## config.mk

```make
export PLATFORM = ihp-sg13g2
export DESIGN_NAME = if_stage
export DESIGN_NICKNAME = d
export VERILOG_FILES = /design/src/rtl/if_stage.sv
export SDC_FILE = /design/constraint.sdc
export NUM_CORES = 1
export LEC_CHECK = 0
export ABC_AREA = 1
export BUFFER_PORTS_ARGS = -buffer_cell sg13g2_buf_2
export CAP_MARGIN = 20
export CORE_MARGIN = 30
export CORE_UTILIZATION = 60
export DETAILED_ROUTE_END_ITERATION = 16
export PLACE_DENSITY = 0.94
export RECOVER_POWER = 25
export SLEW_MARGIN = 20
export SYNTH_ARGS = -nofsm -noshare
export SYNTH_HDL_FRONTEND = slang
export SYNTH_SLANG_ARGS = --single-unit
export TNS_END_PERCENT = 1
```

## constraint.sdc

```tcl
create_clock -name clk -period 6.61 [get_ports clk]
set_clock_uncertainty 0.1 [all_clocks]
set_input_delay 0.9915 -clock clk [delete_from_list [all_inputs] [get_ports clk]]
set_output_delay 0.9915 -clock clk [all_outputs]
set_load 0.05 [all_outputs]
```

## src/rtl/if_stage.sv

```systemverilog
// Instruction-fetch stage with IF/ID pipeline register, req/ready fetch handshake,
// skid buffer for stall-time responses and priority redirect (interrupt > branch > jump).
module if_stage #(
  parameter logic [31:0] RESET_PC = 32'h0000_0000,
  parameter logic [31:0] INT_PC   = 32'h8000_0004
) (
  input  logic        clk,
  input  logic        reset,
  input  logic        stall,
  input  logic        intterupt,
  input  logic        JumpID,
  input  logic [31:0] jumptargetID,
  input  logic        BranchTakenEX,
  input  logic [31:0] branchtargetEX,
  output logic        imem_req,
  output logic [31:0] imem_addr,
  input  logic        imem_ready,
  input  logic [31:0] imem_rdata,
  output logic [31:0] instructionID,
  output logic [31:0] pcplus4ID,
  output logic        validID,
  output logic [31:0] epc
);

  typedef enum logic [1:0] {StIdle, StFetch, StHeld, StDrop} state_e;

  state_e      state_q, state_d;
  logic [31:0] pc_q, pc_d;
  logic [31:0] drop_addr_q, drop_addr_d;
  logic [31:0] skid_q, skid_d;
  logic [31:0] instr_q, instr_d;
  logic [31:0] pc4_q, pc4_d;
  logic        valid_q, valid_d;
  logic [31:0] epc_q, epc_d;

  logic        transfer;
  logic        redirect;
  logic [31:0] target;
  logic [31:0] pc_plus4;

  assign imem_req      = (state_q == StFetch) || (state_q == StDrop);
  // While dropping, the outstanding request must stay at the wrong-path address.
  assign imem_addr     = (state_q == StDrop) ? drop_addr_q : pc_q;
  assign transfer      = imem_req & imem_ready;
  assign redirect      = intterupt | BranchTakenEX | JumpID;
  assign pc_plus4      = pc_q + 32'd4;

  assign instructionID = instr_q;
  assign pcplus4ID     = pc4_q;
  assign validID       = valid_q;
  assign epc           = epc_q;

  always_comb begin
    target = jumptargetID;
    if (intterupt) begin
      target = INT_PC;
    end else if (BranchTakenEX) begin
      target = branchtargetEX;
    end
    target[1:0] = 2'b00;
  end

  always_comb begin
    state_d     = state_q;
    pc_d        = pc_q;
    drop_addr_d = drop_addr_q;
    skid_d      = skid_q;
    instr_d     = instr_q;
    pc4_d       = pc4_q;
    valid_d     = valid_q;
    epc_d       = epc_q;

    unique case (state_q)
      StIdle: state_d = StFetch;
      StFetch: begin
        if (transfer) begin
          pc_d = pc_plus4;
          if (stall) begin
            skid_d  = imem_rdata;
            state_d = StHeld;
          end else begin
            instr_d = imem_rdata;
            pc4_d   = pc_plus4;
            valid_d = 1'b1;
          end
        end else if (!stall) begin
          valid_d = 1'b0;
        end
      end
      StHeld: begin
        if (!stall) begin
          // pc already advanced past the buffered word, so it is that word's PC+4.
          instr_d = skid_q;
          pc4_d   = pc_q;
          valid_d = 1'b1;
          state_d = StFetch;
        end
      end
      StDrop: begin
        if (imem_ready) state_d = StFetch;
      end
      default: state_d = StIdle;
    endcase

    if (redirect) begin
      pc_d    = target;
      instr_d = 32'h0;
      pc4_d   = 32'h0;
      valid_d = 1'b0;
      skid_d  = 32'h0;
      unique case (state_q)
        StFetch: begin
          if (!transfer) begin
            state_d     = StDrop;
            drop_addr_d = pc_q;
          end else begin
            state_d = StFetch;
          end
        end
        StDrop:  state_d = imem_ready ? StFetch : StDrop;
        default: state_d = StFetch;
      endcase
      if (intterupt) epc_d = valid_q ? (pc4_q - 32'd4) : pc_q;
    end
  end

  always_ff @(posedge clk or negedge reset) begin
    if (!reset) begin
      state_q     <= StIdle;
      pc_q        <= RESET_PC;
      drop_addr_q <= 32'h0;
      skid_q      <= 32'h0;
      instr_q     <= 32'h0;
      pc4_q       <= 32'h0;
      valid_q     <= 1'b0;
      epc_q       <= 32'h0;
    end else begin
      state_q     <= state_d;
      pc_q        <= pc_d;
      drop_addr_q <= drop_addr_d;
      skid_q      <= skid_d;
      instr_q     <= instr_d;
      pc4_q       <= pc4_d;
      valid_q     <= valid_d;
      epc_q       <= epc_d;
    end
  end

endmodule
```

## ihp-sg13g2_excerpts/config.mk

```make
# From ihp-sg13g2/config.mk (excerpt)
# The design's config.mk overrides what is set with ?=.
export DONT_USE_CELLS += \
sg13g2_lgcp_1 \
sg13g2_sighold \
sg13g2_slgcp_1 \
sg13g2_dfrbp_2
export IO_PLACER_V ?= Metal2
export IO_PLACER_H ?= Metal3
export CORE_MARGIN ?= 17.5
export PLACE_DENSITY ?= 0.65
export MIN_ROUTING_LAYER    ?= Metal2
export MAX_ROUTING_LAYER    ?= Metal5
```

## ihp-sg13g2_excerpts/tech.lef

```lef
# From ihp-sg13g2/lef/sg13g2_tech.lef (excerpt)
LAYER Metal2
  TYPE ROUTING ;
  DIRECTION VERTICAL ;
  PITCH 0.48 ;
  WIDTH 0.20 ;
END Metal2
LAYER Metal3
  TYPE ROUTING ;
  DIRECTION HORIZONTAL ;
  PITCH 0.42 ;
  WIDTH 0.20 ;
END Metal3
LAYER Metal4
  TYPE ROUTING ;
  DIRECTION VERTICAL ;
  PITCH 0.48 ;
  WIDTH 0.20 ;
END Metal4
LAYER Metal5
  TYPE ROUTING ;
  DIRECTION HORIZONTAL ;
  PITCH 0.42 ;
  WIDTH 0.20 ;
END Metal5
# From ihp-sg13g2/lef/sg13g2_stdcell.lef (excerpt)
SITE CoreSite
  CLASS CORE ;
  SIZE 0.48 BY 3.78 ;
END CoreSite
```

## ihp-sg13g2_excerpts/setRC.tcl

```tcl
# From ihp-sg13g2/setRC.tcl (excerpt)
# Resistance in kohm and capacitance in pF, per um of wire. Final timing uses extracted values instead.
set_layer_rc -layer Metal2 -resistance 2.53519E-03 -capacitance 1.69121E-04
set_layer_rc -layer Metal3 -resistance 1.54329E-03 -capacitance 1.82832E-04
set_layer_rc -layer Metal4 -resistance 6.31424E-04 -capacitance 1.66454E-04
set_layer_rc -layer Metal5 -resistance 6.84051E-04 -capacitance 8.57431E-05
set_wire_rc -signal -resistance 2.07259E-03 -capacitance 1.73072E-04
set_wire_rc -clock -resistance 2.48603E-03 -capacitance 1.44812E-04
```

## ihp-sg13g2_excerpts/cells.lib

```liberty
/* Parts of the Liberty data used for synthesis and timing (excerpt, values as in the source).
   Cells: for some kinds of gate, the type with the most instances after synthesis (run 1). It also
   covers part of the worst setup path after synthesis (run 1). Delay tables are given for some arcs
   of that path. Everything else is left out. */
/* ihp-sg13g2/lib/sg13g2_stdcell_typ_1p20V_25C.lib */
library (sg13g2_stdcell_typ_1p20V_25C) {
  delay_model : table_lookup;
  capacitive_load_unit (1,pf);
  leakage_power_unit : "1pW";
  time_unit : "1ns";
  voltage_unit : "1V";
  nom_temperature : 25;
  nom_voltage : 1.2;
  operating_conditions (sg13g2_stdcell_typ_1p20V_25C) {
    process : 1;
    temperature : 25;
    voltage : 1.2;
  }
  lu_table_template (TIMING_DELAY_7x7ds1) {
    variable_1 : input_net_transition;
    variable_2 : total_output_net_capacitance;
  }
  cell (sg13g2_dfrbpq_1) {
    area : 48.9888;
    cell_leakage_power : 510.516;
    pin (Q) {
      direction : "output";
      function : "IQ";
      max_capacitance : 0.3;
      timing () {
        related_pin : "CLK";
        timing_sense : non_unate;
        timing_type : rising_edge;
        cell_fall (TIMING_DELAY_7x7ds1) {
          index_1 ("0.0186, 0.0966, 0.174, 0.3294, 0.6408, 1.263, 2.5074");
          index_2 ("0.001, 0.0234, 0.039, 0.0648, 0.108, 0.18, 0.3");
          values ( \
            "0.154285, 0.209118, 0.243731, 0.300859, 0.396453, 0.555453, 0.820278", \
            "0.191894, 0.246853, 0.281603, 0.338701, 0.434144, 0.593605, 0.857955", \
            "0.217177, 0.272107, 0.306819, 0.363899, 0.459339, 0.618299, 0.883161", \
            "0.253708, 0.308658, 0.343414, 0.400468, 0.495945, 0.654813, 0.919667", \
            "0.304544, 0.359502, 0.394272, 0.451322, 0.546755, 0.705678, 0.97054", \
            "0.373717, 0.428682, 0.463415, 0.520528, 0.615938, 0.774976, 1.03977", \
            "0.460282, 0.51517, 0.549932, 0.607023, 0.702482, 0.861511, 1.12629" \
          );
        }
      }
    }
    pin (CLK) {
      direction : "input";
      capacitance : 0.00276968;
    }
    pin (D) {
      direction : "input";
      capacitance : 0.00141962;
    }
    pin (RESET_B) {
      direction : "input";
      capacitance : 0.00508666;
    }
    ff (IQ,IQN) {
      clear : "RESET_B'";
      clocked_on : "CLK";
      next_state : "D";
    }
  }
  cell (sg13g2_nand2_1) {
    area : 7.2576;
    cell_leakage_power : 81.2456;
    pin (Y) {
      direction : "output";
      function : "!(A*B)";
      max_capacitance : 0.3;
    }
    pin (A) {
      direction : "input";
      capacitance : 0.00288593;
    }
    pin (B) {
      direction : "input";
      capacitance : 0.00297812;
    }
  }
  cell (sg13g2_nand3_1) {
    area : 9.072;
    pin (Y) {
      direction : "output";
      function : "!(A*B*C)";
      max_capacitance : 0.3;
      timing () {
        related_pin : "A";
        timing_sense : negative_unate;
        timing_type : combinational;
        cell_fall (TIMING_DELAY_7x7ds1) {
          index_1 ("0.0186, 0.0966, 0.174, 0.3294, 0.6408, 1.263, 2.5074");
          index_2 ("0.001, 0.0234, 0.039, 0.0648, 0.108, 0.18, 0.3");
          values ( \
            "0.0439296, 0.180243, 0.273306, 0.426913, 0.684112, 1.11264, 1.82685", \
            "0.0694206, 0.217081, 0.310674, 0.464647, 0.722055, 1.15111, 1.86538", \
            "0.0856332, 0.252329, 0.347774, 0.502035, 0.759518, 1.18809, 1.90242", \
            "0.108146, 0.311207, 0.416124, 0.575859, 0.834069, 1.2623, 1.97746", \
            "0.140848, 0.401689, 0.527262, 0.708536, 0.98259, 1.41476, 2.12781", \
            "0.187646, 0.531913, 0.692326, 0.915855, 1.23504, 1.70455, 2.43509", \
            "0.254861, 0.712685, 0.926169, 1.21319, 1.61689, 2.17871, 2.99382" \
          );
        }
      }
    }
    pin (A) {
      direction : "input";
      capacitance : 0.00287977;
    }
    pin (B) {
      direction : "input";
      capacitance : 0.00300949;
    }
    pin (C) {
      direction : "input";
      capacitance : 0.00297917;
    }
  }
  cell (sg13g2_o21ai_1) {
    area : 9.072;
    cell_leakage_power : 126.64;
    pin (Y) {
      direction : "output";
      function : "!((A1+A2)*B1)";
      max_capacitance : 0.3;
    }
    pin (A1) {
      direction : "input";
      capacitance : 0.00337155;
    }
    pin (A2) {
      direction : "input";
      capacitance : 0.0033406;
    }
    pin (B1) {
      direction : "input";
      capacitance : 0.00320963;
    }
  }
}
```

The excerpt's cells in the synthesized netlist (run 1)
{ "synth_cells_by_type": {"columns": ["cell_type", "count", "area_um2"], "rows": [
  ["nand2_1", 212, 1538.6],
  ["o21ai_1", 198, 1796.3],
  ["dfrbpq_1", 187, 9160.9],
  ["nand3_1", 29, 263.1],
  ["other types (26)", 632, 5342.4],
  ["total", 1258, 18101.3]
]} }

Cell delays on the worst setup path before layout (run 1)
OpenSTA, ideal clock, no wires.
{ "synth_path_start": {"path_type": "reg2reg", "launch_clk_at_ns": 0.0000} }
{ "synth_arcs": {"columns": ["cell_type", "arc", "edges", "input_transition_ns", "fanout", "output_load_pF", "arc_delay_ns", "out_arrival_ns"], "rows": [
  ["dfrbpq_1", "CLK -> Q", "rise -> fall", 0.0000, 4, 0.0615, 0.2846, 0.2846],
  ["nor2_2", "A -> Y", "fall -> rise", 0.1922, 5, 0.0174, 0.1412, 0.4258],
  ["nand4_1", "A -> Y", "rise -> fall", 0.1167, 4, 0.0164, 0.2186, 0.6444],
  ["nor3_2", "C -> Y", "fall -> rise", 0.2176, 2, 0.0058, 0.1146, 0.7591],
  ["nand4_1", "A -> Y", "rise -> fall", 0.1018, 4, 0.0166, 0.2151, 0.9742],
  ["nor3_2", "C -> Y", "fall -> rise", 0.2181, 2, 0.0058, 0.1147, 1.0889],
  ["nand4_1", "A -> Y", "rise -> fall", 0.1019, 1, 0.0026, 0.0977, 1.1866],
  ["buf_2", "A -> X", "fall -> fall", 0.0792, 4, 0.0166, 0.1106, 1.2972],
  ["nor3_2", "C -> Y", "fall -> rise", 0.0400, 5, 0.0139, 0.1117, 1.4088],
  ["nand4_1", "A -> Y", "rise -> fall", 0.1387, 4, 0.0141, 0.2068, 1.6157],
  ["nor3_2", "C -> Y", "fall -> rise", 0.1980, 4, 0.0117, 0.1418, 1.7575],
  ["nand3_1", "A -> Y", "rise -> fall", 0.1324, 4, 0.0165, 0.1850, 1.9424],
  ["nor3_2", "C -> Y", "fall -> rise", 0.1682, 3, 0.0088, 0.1214, 2.0639],
  ["nand2_1", "A -> Y", "rise -> fall", 0.1118, 2, 0.0058, 0.0803, 2.1442],
  ["nand2_1", "A -> Y", "fall -> rise", 0.0607, 1, 0.0029, 0.0405, 2.1847],
  ["nand3_1", "A -> Y", "rise -> fall", 0.0558, 1, 0.0028, 0.0678, 2.2525],
  ["nand2_1", "A -> Y", "fall -> rise", 0.0574, 1, 0.0029, 0.0396, 2.2921],
  ["nand2_1", "A -> Y", "rise -> fall", 0.0332, 1, 0.0014, 0.0363, 2.3284]
]} }
{ "synth_path_end": {"arrival_time_ns": 2.3284, "t_required_ns": 6.3905, "setup_slack_ns": 4.0621} }

==> impl_metrics.py, run 1 <==
metrics = {
    "detailed_routing": {
        "drt-initial-drc-count": 706,
        "via_per_inst": 6.33,
        "finalWirelength_mm": 46.4,
        "drt_pre_antenna_iters": 5,
        "post_drt_wl_per_cell_um": 29.2,
        "route.detailed.drc": 0,
        "ant_nets": 0,
        "via_count": 10050,
    },
    "worst_hold_path": {
        "hp-class": "flip-flop to flip-flop",
        "min-delay-start": "epc[10]$_DFFE_PN0P_",
        "whs_path_depth": 2,
        "hold_path_end": "epc[10]$_DFFE_PN0P_",
    },
    "clock_tree": {
        "cts_tree": "done",
        "ctsHoldBuffers": 0,
        "ctsHtreeMaxLevel": 5,
        "cts_buffers": 49,
        "cts_resized": 0,
        "clockBufferDepth": 3,
        "cts.sinks": 187,
        "clk_latency_ns": 0.38,
        "path_clk_slew_ns": 0.03,
        "cts_setup_buffers": 0,
        "cts-root-buf": "buf_8",
    },
    "cells_and_area": {
        "final_cell_mix": "buf_2 (220), nand2_1 (212), o21ai_1 (198)",
        "drive_gt1_share_pct": 18.9,
        "final_cell_area_um2": 21900,
        "multi_input_area_um2": 7500,
        "fin_nets": 1687,
        "n_antenna_cell": 0,
        "seq_area_um2": 9160,
        "area_growth_pct": 21.2,
        "fill_cells": 1254,
        "layout_commonest_cell": "buf_2",
        "fin_cells": 1587,
    },
    "placed_design": {
        "dpl_worst_slack_ns": 3.34,
        "dp.final_hpwl_mm": 35.7,
        "port_buffers": 222,
        "place_inst": 1533,
        "place_area_um2": 20400,
        "routabilityCongestion": 0.575,
    },
    "setup_path": {
        "crit_fanout": 5,
        "critPathRequiredTime_ns": 6.75,
        "regToRegStartpoint": "pcplus4ID[3]$_DFFE_PN0P_",
        "startpoint_type": "flip-flop",
        "worst_ep_arrival_time_ns": 3.39,
        "crit_path_max_incr_delay_ns": 0.31,
        "reg2reg_depth": 16,
        "r2r_end": "epc[30]$_DFFE_PN0P_",
        "path_common_cell": "nor3_2",
        "critPathSlowestCell": "nand4_1",
        "cp-end-kind": "flip-flop",
        "worstSetupPathType": "flip-flop to flip-flop",
        "crit_chain": "nor2_2 -> nand4_1 -> nor3_2 -> nand4_1 -> nor3_2 -> nand4_1 -> nor3_2 -> nand4_1 -> nor3_2 -> nand3_1 -> nor3_2 -> inv_1 -> nand2_1 -> nand3_1 -> nand2_1 -> o21ai_1",
        "regToRegSetupSlack_ns": 3.36,
    },
    "sta": {
        "finalCriticalPeriod_ns": 3.25,
        "hold_viol": 0,
        "fin_setup_tns_ns": 0,
        "setup_ws_ns": 3.36,
        "maxSlewHeadroom_pct": 83.9,
        "maxSlewViolCount": 0,
        "setup_viol": 0,
        "fin_crit_sh_pct": 49.2,
        "drv_fanout": 1,
        "rsz0062_at_grt": "false",
        "worst_pin_slew_ns": 0.404,
        "hold_ws_ns": 0.187,
        "max_freq_mhz": 307,
    },
    "synthesis": {
        "synth_cells": 1258,
        "netlist_area_um2": 18100,
        "ys_seq_area_share_pct": 50.6,
        "post_synth_num_cell_types": 30,
        "synth_top_area_share_pct": 50.6,
        "synth_seq_cells": 187,
        "syn_area_per_cell_um2": 14.4,
        "yosys_warnings": 1,
        "ys_top_cells_by_area": "dfrbpq_1 (51%), o21ai_1 (9.9%), nand2_1 (8.5%), a21oi_1 (7.4%), nor2_1 (5.1%)",
        "synth_top_area_cell": "dfrbpq_1",
    },
    "floorplanning": {
        "die_h_um": 234,
        "start_util_pct": 61.4,
        "io_pins": 233,
        "die_w_um": 234,
        "nWellTaps": 0,
        "coreArea_um2": 29500,
        "dieArea_um2": 54600,
        "num_rows": 45,
    },
    "grt": {
        "antenna_found_initial": 0,
        "grt_pass1_vias": 9533,
        "grtUsageTotal_pct": 10.9,
        "gr-total-overflow": 0,
        "grt_pass1_wl_mm": 68.7,
        "grt_max_degree": 17,
    },
    "run": {
        "cap_violations": 0,
    },
    "pwr": {
        "ir_drop_uv": 3090,
        "powerDensity_nw_per_um2": 153,
        "p_leak_nw": 638,
    },
    "status": {
        "outcome": "finished with violations",
        "violations": "max-fanout violations",
    },
}
## metrics by stage
| stage | util, % | total power, mW |
|---|---|---|
| after global routing | 74.4 | 3.46 |
| final | 74.4 | 3.36 |
| after CTS | 74.4 | 3.36 |
| after detailed placement | 69.2 | 2.28 |
| after global placement | 69.2 | 2.26 |
| after floorplan | - | 2.09 |
## cells in the mapped netlist (all sizes together)
master	count
nor3	17
xor2	1
a221oi	3
o21ai	198
nor2b	9
nand4	9
inv	126
a21oi	147
nor2	132
tielo	1
mux2	3
and2	2
xnor2	24
dlygate4sd2	1
buf	86
nand2	221
a22oi	26
dfrbpq	187
nand3	29
nand2b	33
a21o	3
## area by class of cell
class                           count  area share [%]
Sequential cell                   187            41.8
Multi-Input combinational cell    857            34.2
Timing Repair Buffer              357            13.6
Clock buffer                       49            6.86
Inverter                          126            3.22
Tie cell                            6           0.199
Clock inverter                      5           0.124
## cells by family (layout without fill, tap and decap cells)
| family | count (synthesis) | after routing | share of synthesized area, % |
|---|---|---|---|
| flip-flops | 187 | 187 | 50.6 |
| AO/OA/AOI/OAI | 377 | 377 | 19.3 |
| buffers and inverters | 213 | 537 | 7.92 |
| XOR/XNOR | 25 | 25 | 2.00 |
| AND/OR/NAND/NOR | 452 | 452 | 19.8 |
| other | 1 | 6 | 0.0401 |
| multiplexers | 3 | 3 | 0.301 |
## critical path, delay by kind of cell (launching register included)
kind                   cells  cell delay, ns
AOI/OAI and AO/OA          1            0.05
DFF                        1            0.20
buffers and inverters      1            0.08
and+or+nand+nor           14            2.70
## worst max path at each step
stage                                        start                             to  slack (ns)  cells after the start
final                     pcplus4ID[3]$_DFFE_PN0P_            epc[30]$_DFFE_PN0P_        3.36                     16
after global routing      pcplus4ID[3]$_DFFE_PN0P_            epc[30]$_DFFE_PN0P_        3.00                     16
after CTS                 pcplus4ID[3]$_DFFE_PN0P_            epc[30]$_DFFE_PN0P_        3.39                     16
after detailed placement             BranchTakenEX  instructionID[27]$_DFFE_PN0P_        3.34                     12
after global placement               BranchTakenEX   instructionID[1]$_DFFE_PN0P_        3.42                     12
after floorplan           pcplus4ID[2]$_DFFE_PN0P_            epc[31]$_DFFE_PN0P_        4.06                     17
## power by group
| group | internal [mW] | switching (mW) |
|---|---|---|
| Combinational | 0.156 | 0.399 |
| Sequential | 1.67 | 0.0470 |
| Clock | 0.721 | 0.363 |
| Total | 2.55 | 0.809 |
## state kept, by name, summed over array words and instances, names as in the netlist
signal and cells:
validID 1, pc_q 30, instructionID 32, pcplus4ID 30
drop_addr_q 30, epc 30, skid_q 32, state_q 2
## metal layers
metal | wire length (um) | vias up | share of wire, % | global-route usage [%]
Metal1 | - | 4918 | - | -
Metal2 | 22700 | 4596 | 49 | 27.3
Metal3 | 20200 | 534 | 44 | 17.0
Metal4 | 3510 | 2 | 7.6 | 0.671
Metal5 | 14 | - | 0.030 | 0
(Power assumes the default switching activity.)
==> run 2: changes to the inputs <==
- ABC_AREA: 1 -> 0
- CORE_UTILIZATION: 60 -> 56
- PLACE_DENSITY: 0.94 -> 0.88
- clock period: 6.61 -> 3.3 ns (I/O delays scaled with it)
==> run 2 against run 1 <==
  * The flow still finishes with violations (max-fanout violations)
  * Setup slack got worse by 2.4 ns
  * Register-to-register slack got worse by 2.1 ns
  * Worst hold slack better by 0.0030 ns
  * Power up 84%
  * Largest cell class unchanged
  * Highest routed layer unchanged
==> impl_metrics.py, run 2 <==
metrics = {
    "cells_and_area": {
        "area_growth_pct": 17.4,
        "final_cell_mix": "buf_2 (221), dfrbpq_1 (187), buf_1 (150)",
        "fill_cells": 1624,
        "n_antenna_cell": 0,
        "seq_area_um2": 9160,
        "multi_input_area_um2": 8640,
        "drive_gt1_share_pct": 19.2,
        "fin_nets": 1557,
        "final_util_pct": 66.2,
        "layout_commonest_cell": "buf_2",
    },
    "sta": {
        "fin_crit_sh_pct": 70.0,
        "rsz0062_at_grt": "false",
        "maxSlewHeadroom_pct": 82.0,
        "finalCriticalPeriod_ns": 2.31,
        "setup_viol": 0,
        "drv_fanout": 1,
        "hold_viol": 0,
        "max_freq_mhz": 433,
        "fin_setup_tns_ns": 0,
        "worst_pin_slew_ns": 0.451,
        "maxSlewViolCount": 0,
    },
    "clock_tree": {
        "cts.sinks": 187,
        "clk_latency_ns": 0.38,
        "cts_buffers": 49,
        "clockBufferDepth": 3,
        "cts_tree": "done",
        "cts-root-buf": "buf_8",
        "cts_resized": 0,
        "path_clk_slew_ns": 0.03,
        "ctsHtreeMaxLevel": 5,
        "cts_setup_buffers": 0,
        "ctsHoldBuffers": 0,
    },
    "synthesis": {
        "yosys_warnings": 1,
        "synth_top_area_cell": "dfrbpq_1",
        "syn_area_per_cell_um2": 16.6,
        "synth_compound_area_share_pct": 11.1,
        "synth_comb_area_leader": "simple AND/OR/NAND/NOR gates",
        "netlist_area_um2": 19400,
        "synth_seq_cells": 187,
        "ys_seq_area_share_pct": 47.2,
        "synth.most_common_cell": "dfrbpq_1",
        "synth_common_cells": "dfrbpq_1 (187), mux2_1 (120), nor2_1 (110)",
        "synth_cells": 1166,
        "synth_top_area_share_pct": 47.2,
        "ys_top_cells_by_area": "dfrbpq_1 (47%), mux2_1 (11%), nor2_1 (4.1%), nor3_1 (3.8%), o21ai_1 (3.7%)",
        "post_synth_num_cell_types": 33,
        "synthMuxAreaShare_pct": 11.2,
        "synth_xor_xnor_area_share_pct": 3.52,
        "synth_ff_type": "dfrbpq_1",
        "yosys.area_share.simple_pct": 18.7,
    },
    "pwr": {
        "powerDensity_nw_per_um2": 272,
        "ir_drop_uv": 5750,
        "p_leak_nw": 885,
    },
    "status": {
        "outcome": "finished with violations",
        "violations": "max-fanout violations",
    },
    "detailed_routing": {
        "via_count": 9749,
        "route.detailed.drc": 0,
        "finalWirelength_mm": 47.4,
        "drt_pre_antenna_iters": 5,
        "post_drt_wl_per_cell_um": 32.5,
        "ant_nets": 0,
        "via_per_inst": 6.69,
        "drt-initial-drc-count": 750,
    },
    "setup_path": {
        "startpoint": "state_q[1]$_DFFE_PN0P_",
        "critPathSlowestCell": "nand2_1",
        "crit_fanout": 8,
        "regToRegSetupSlack_ns": 1.23,
        "path_common_cell": "buf_1",
        "critPathRequiredTime_ns": 2.70,
        "crit_path_max_incr_delay_ns": 0.27,
        "worst_ep_arrival_time_ns": 1.72,
        "critPathCapture": "imem_addr[12]",
        "crit_family": "buffers and inverters",
        "cp_num_cells": 5,
        "r2r_end": "pc_q[29]$_DFFE_PN0P_",
        "startpoint_type": "flip-flop",
        "crit_buf_inv": 3,
        "cp-end-kind": "output port",
        "worstSetupPathType": "flip-flop to output port",
        "crit_chain": "nand2_1 -> buf_1 -> buf_1 -> mux2_1 -> buf_2",
        "reg2reg_depth": 7,
        "regToRegStartpoint": "pc_q[4]$_DFFE_PN0P_",
    },
    "worst_hold_path": {
        "hp-class": "flip-flop to flip-flop",
    },
    "grt": {
        "grt_pass1_wl_mm": 70.5,
        "antenna_found_initial": 0,
        "grt_max_degree": 17,
        "grt_pass1_vias": 9650,
        "gr-total-overflow": 0,
        "grtUsageTotal_pct": 10.0,
    },
    "placed_design": {
        "dp.final_hpwl_mm": 37.7,
        "port_buffers": 222,
        "routabilityCongestion": 0.559,
    },
    "floorplanning": {
        "die_w_um": 246,
        "nWellTaps": 0,
        "coreArea_um2": 34400,
        "dieArea_um2": 60600,
        "io_pins": 233,
        "start_util_pct": 56.4,
        "die_h_um": 246,
        "num_rows": 49,
    },
    "run": {
        "cap_violations": 0,
    },
}
run 2: cell types whose count changed after synthesis, sizes merged, moves of 12 or more:
| cell | delta |
|---|---|
| a21oi | -93 |
| buf | +53 |
| mux2 | +117 |
| or2 | +13 |
| o21ai | -119 |
| nand2 | -168 |
| nor4 | +26 |
| a22oi | +32 |
| nor3 | +66 |
| inv | -69 |
| nor2 | -22 |
| xnor2 | +12 |
| nand2b | -16 |
run 2: per-layer routing:
layer / global-route usage [%] / wire [um]
Metal2: 25.4 / 23900
Metal3: 15.2 / 20200
Metal4: 0.694 / 3230
Metal5: 0 / 31
run 2: cell families (layout without fill, tap and decap cells):
group,Yosys count,in the layout
and+or+nand+nor,400,400
DFF,187,187
muxes,120,120
xor gates and xnor gates,47,47
other,1,6
buffers and inverters,196,482
AOI/OAI and AO/OA,215,215
run 2: worst min-delay path by stage:
stage                              to  slack [ns]  depth (start not counted)                    from
2_1_floorplan  skid_q[31]$_DFFE_PN0P_        0.19                          2  skid_q[31]$_DFFE_PN0P_
3_3_place_gp       epc[5]$_DFFE_PN0P_        0.18                          2      epc[5]$_DFFE_PN0P_
3_5_place_dp       epc[9]$_DFFE_PN0P_        0.18                          2      epc[9]$_DFFE_PN0P_
4_1_cts        skid_q[31]$_DFFE_PN0P_        0.19                          3          imem_rdata[31]
5_1_grt        skid_q[31]$_DFFE_PN0P_        0.17                          3          imem_rdata[31]
6_report           epc[9]$_DFFE_PN0P_        0.19                          2      epc[9]$_DFFE_PN0P_
run 2: area by class of cell:
cell class,instances,area share (%)
flip-flops and latches,187,40.2
multi-input cells,782,37.9
repair buffers,371,13.6
clock buffers,49,6.60
inverters,57,1.36
tie cells,6,0.191
clock inverters,5,0.119
run 2: tightest hold or removal path: stages, from the launching register on:
cell and delay, ns:
dfrbpq_1 0.17, nand2_1 0.04, o21ai_1 0.04
run 2: where the power goes:
| group | internal [mW] | switching, mW |
|---|---|---|
| registers | 3.23 | 0.0702 |
| clock network | 1.44 | 0.704 |
| logic | 0.278 | 0.464 |
| total | 4.96 | 1.24 |
run 2: per-stage QoR:
| step | hold WS (ns) | worst slack [ns] | instance area [um^2] | cells | total power [mW] |
|---|---|---|---|---|---|
| floorplan | 0.192 | 1.67 | 19400 | 1171 | 3.82 |
| global placement | 0.179 | 1.06 | 21300 | 1403 | 4.05 |
| detailed placement | 0.183 | 0.974 | 21300 | 1403 | 4.07 |
| CTS | 0.190 | 0.978 | 22800 | 1457 | 6.21 |
| global route | 0.173 | 0.891 | 22800 | 1457 | 6.36 |
| finish | 0.190 | 0.990 | 22800 | 1457 | 6.19 |
==> run 3: changes to the inputs <==
- CORE_UTILIZATION: 56 -> 51
- PLACE_DENSITY: 0.88 -> 0.85
- clock period: 3.3 -> 2 ns (I/O delays scaled with it)
==> run 3 against run 2 <==
  * The run still ends with max-fanout violations unresolved
  * Sequential share of layout area is 1.1 points lower
  * Core utilization fell by 3.8 points
  * Global-route usage hardly changed
  * Final cell count increased by 3.6%
  * Sequential power is 65% higher
  * Worst hold slack got worse by 0.16 ns
  * Design area increased by 2.7%
  * Clock-buffer cell count unchanged
  * Critical path type unchanged
  * Critical endpoint is now imem_addr[13]
  * Largest cell class unchanged
  * Highest routed layer unchanged
==> impl_metrics.py, run 3 (synthesis gave the netlist of run 2 again) <==
metrics = {
    "status": {
        "outcome": "finished with violations",
        "violations": "max-fanout violations",
    },
    "sta": {
        "fin_crit_sh_pct": 91.6,
        "max_freq_mhz": 546,
        "worst_pin_slew_ns": 0.419,
        "maxSlewViolCount": 0,
        "hold_viol": 0,
        "maxSlewHeadroom_pct": 83.3,
        "fin_setup_tns_ns": 0,
        "rsz0062_at_grt": "false",
        "hold_ws_ns": 0.0283,
        "finalCriticalPeriod_ns": 1.83,
        "setup_viol": 0,
        "drv_fanout": 1,
    },
    "detailed_routing": {
        "wl_metal2_mm": 25.6,
        "drt-initial-drc-count": 736,
        "via_per_inst": 6.64,
        "via_count": 10022,
        "post_drt_wl_per_cell_um": 33.5,
        "finalWirelength_mm": 50.6,
        "route.detailed.drc": 0,
        "drt_pre_antenna_iters": 5,
        "wl_metal4_mm": 2.96,
        "wl_metal3_mm": 22.0,
        "ant_nets": 0,
    },
    "floorplanning": {
        "dieArea_um2": 65100,
        "die_h_um": 255,
        "nWellTaps": 0,
        "die_w_um": 255,
        "num_rows": 51,
        "coreArea_um2": 37500,
        "start_util_pct": 51.8,
        "io_pins": 233,
    },
    "cells_and_area": {
        "final_cell_mix": "buf_2 (228), dfrbpq_1 (187), buf_1 (172)",
        "fill_cells": 1860,
        "drive_gt1_share_pct": 19.2,
        "fin_nets": 1610,
        "final_util_pct": 62.4,
        "layout_commonest_cell": "buf_2",
        "n_antenna_cell": 0,
        "area_growth_pct": 20.6,
    },
    "setup_path": {
        "r2r_end": "instructionID[22]$_DFFE_PN0P_",
        "worst_ep_arrival_time_ns": 1.43,
        "crit_buf_inv": 3,
        "reg2reg_depth": 8,
        "crit_path_max_incr_delay_ns": 0.25,
        "worstSetupPathType": "flip-flop to output port",
        "startpoint_type": "flip-flop",
        "crit_family": "buffers and inverters",
        "regToRegStartpoint": "state_q[0]$_DFFE_PN0P_",
        "regToRegSetupSlack_ns": 0.24,
        "crit_fanout": 8,
        "critPathSlowestCell": "dfrbpq_1",
        "cp-end-kind": "output port",
        "critPathRequiredTime_ns": 1.60,
        "crit_chain": "nand2_2 -> buf_4 -> buf_1 -> mux2_1 -> buf_2",
    },
    "run": {
        "cap_violations": 0,
    },
    "grt": {
        "grt_pass1_wl_mm": 74.1,
        "grt_max_degree": 17,
        "grt_pass1_vias": 9803,
        "grtUsageTotal_pct": 9.98,
        "antenna_found_initial": 0,
        "gr-total-overflow": 0,
    },
    "clock_tree": {
        "cts_buffers": 49,
        "ctsHtreeMaxLevel": 5,
        "cts-root-buf": "buf_8",
        "cts.sinks": 187,
        "cts_tree": "done",
        "clockBufferDepth": 3,
        "clk_latency_ns": 0.39,
        "path_clk_slew_ns": 0.03,
        "cts_setup_buffers": 0,
    },
    "worst_hold_path": {
        "whs_path_depth": 3,
        "hp-class": "input pin to flip-flop",
        "min-delay-start": "imem_rdata[31]",
        "hold_path_end": "skid_q[31]$_DFFE_PN0P_",
    },
    "pwr": {
        "powerDensity_nw_per_um2": 440,
        "ir_drop_uv": 8580,
        "power.total_mw": 10.3,
        "p_leak_nw": 1040,
    },
    "placed_design": {
        "port_buffers": 222,
        "dp.final_hpwl_mm": 39.7,
        "routabilityCongestion": 0.577,
    },
}
[run 3: cell count changes in the layout (fill, tap and decap cells not counted), sizes merged]
cell	delta
buf	+31
dlygate4sd3	+22
[run 3: worst min-delay path, stage by stage]
cell	delay (ns)
buf_2	0.06
a22oi_1	0.06
inv_1	0.03
[run 3: power breakdown]
group | internal, mW | switching (mW)
combinational | 0.493 | 0.800
clock | 2.38 | 1.18
sequential | 5.34 | 0.101
total | 8.21 | 2.08
[run 3: per-stage QoR]
step           cell area, um^2  instances  setup slack [ns]
2_1_floorplan            19400       1171             0.413
3_3_place_gp             21500       1434             0.315
3_5_place_dp             21500       1434             0.262
4_1_cts                  23400       1507            0.0106
5_1_grt                  23400       1510            0.0810
6_report                 23400       1510             0.168
[run 3: what timing repair did]
| action | in CTS | in global routing |
|---|---|---|
| gates resized for setup | 0 | 1 |
| setup endpoints to repair | 0 | 5 |
| endpoints found under the hold margin | 19 | 3 |
| hold buffers | 19 | 3 |
[run 3: per-layer routing]
metal   up-vias  part of all wire, %  global-route usage [%]
Metal3      464                   44                    15.7
Metal1     4876                    -                       -
Metal5        -                0.075                       0
Metal2     4677                   51                    24.8
Metal4        5                  5.9                   0.490
[run 3: area by class of cell]
class / count / area (um^2) / area share, %
clock buffers: 49 / 1500 / 6.43
clock inverters: 5 / 27.2 / 0.116
repair buffers: 424 / 3710 / 15.8
tie cells: 6 / 43.5 / 0.186
multi-input cells: 782 / 8650 / 37.0
flip-flops and latches: 187 / 9160 / 39.2
inverters: 57 / 310 / 1.33
[run 3: how the worst max path moves through the flow]
stage / startpoint / end / slack, ns / cells past startpoint
3_3_place_gp: intterupt / skid_q[9]$_DFFE_PN0P_ / 0.31 / 8
2_1_floorplan: pcplus4ID[2]$_DFFE_PN0P_ / epc[28]$_DFFE_PN0P_ / 0.41 / 9
4_1_cts: state_q[1]$_DFFE_PN0P_ / imem_addr[13] / 0.01 / 5
6_report: state_q[1]$_DFFE_PN0P_ / imem_addr[13] / 0.17 / 5
5_1_grt: state_q[1]$_DFFE_PN0P_ / imem_addr[13] / 0.08 / 5
3_5_place_dp: BranchTakenEX / skid_q[4]$_DFFE_PN0P_ / 0.26 / 8
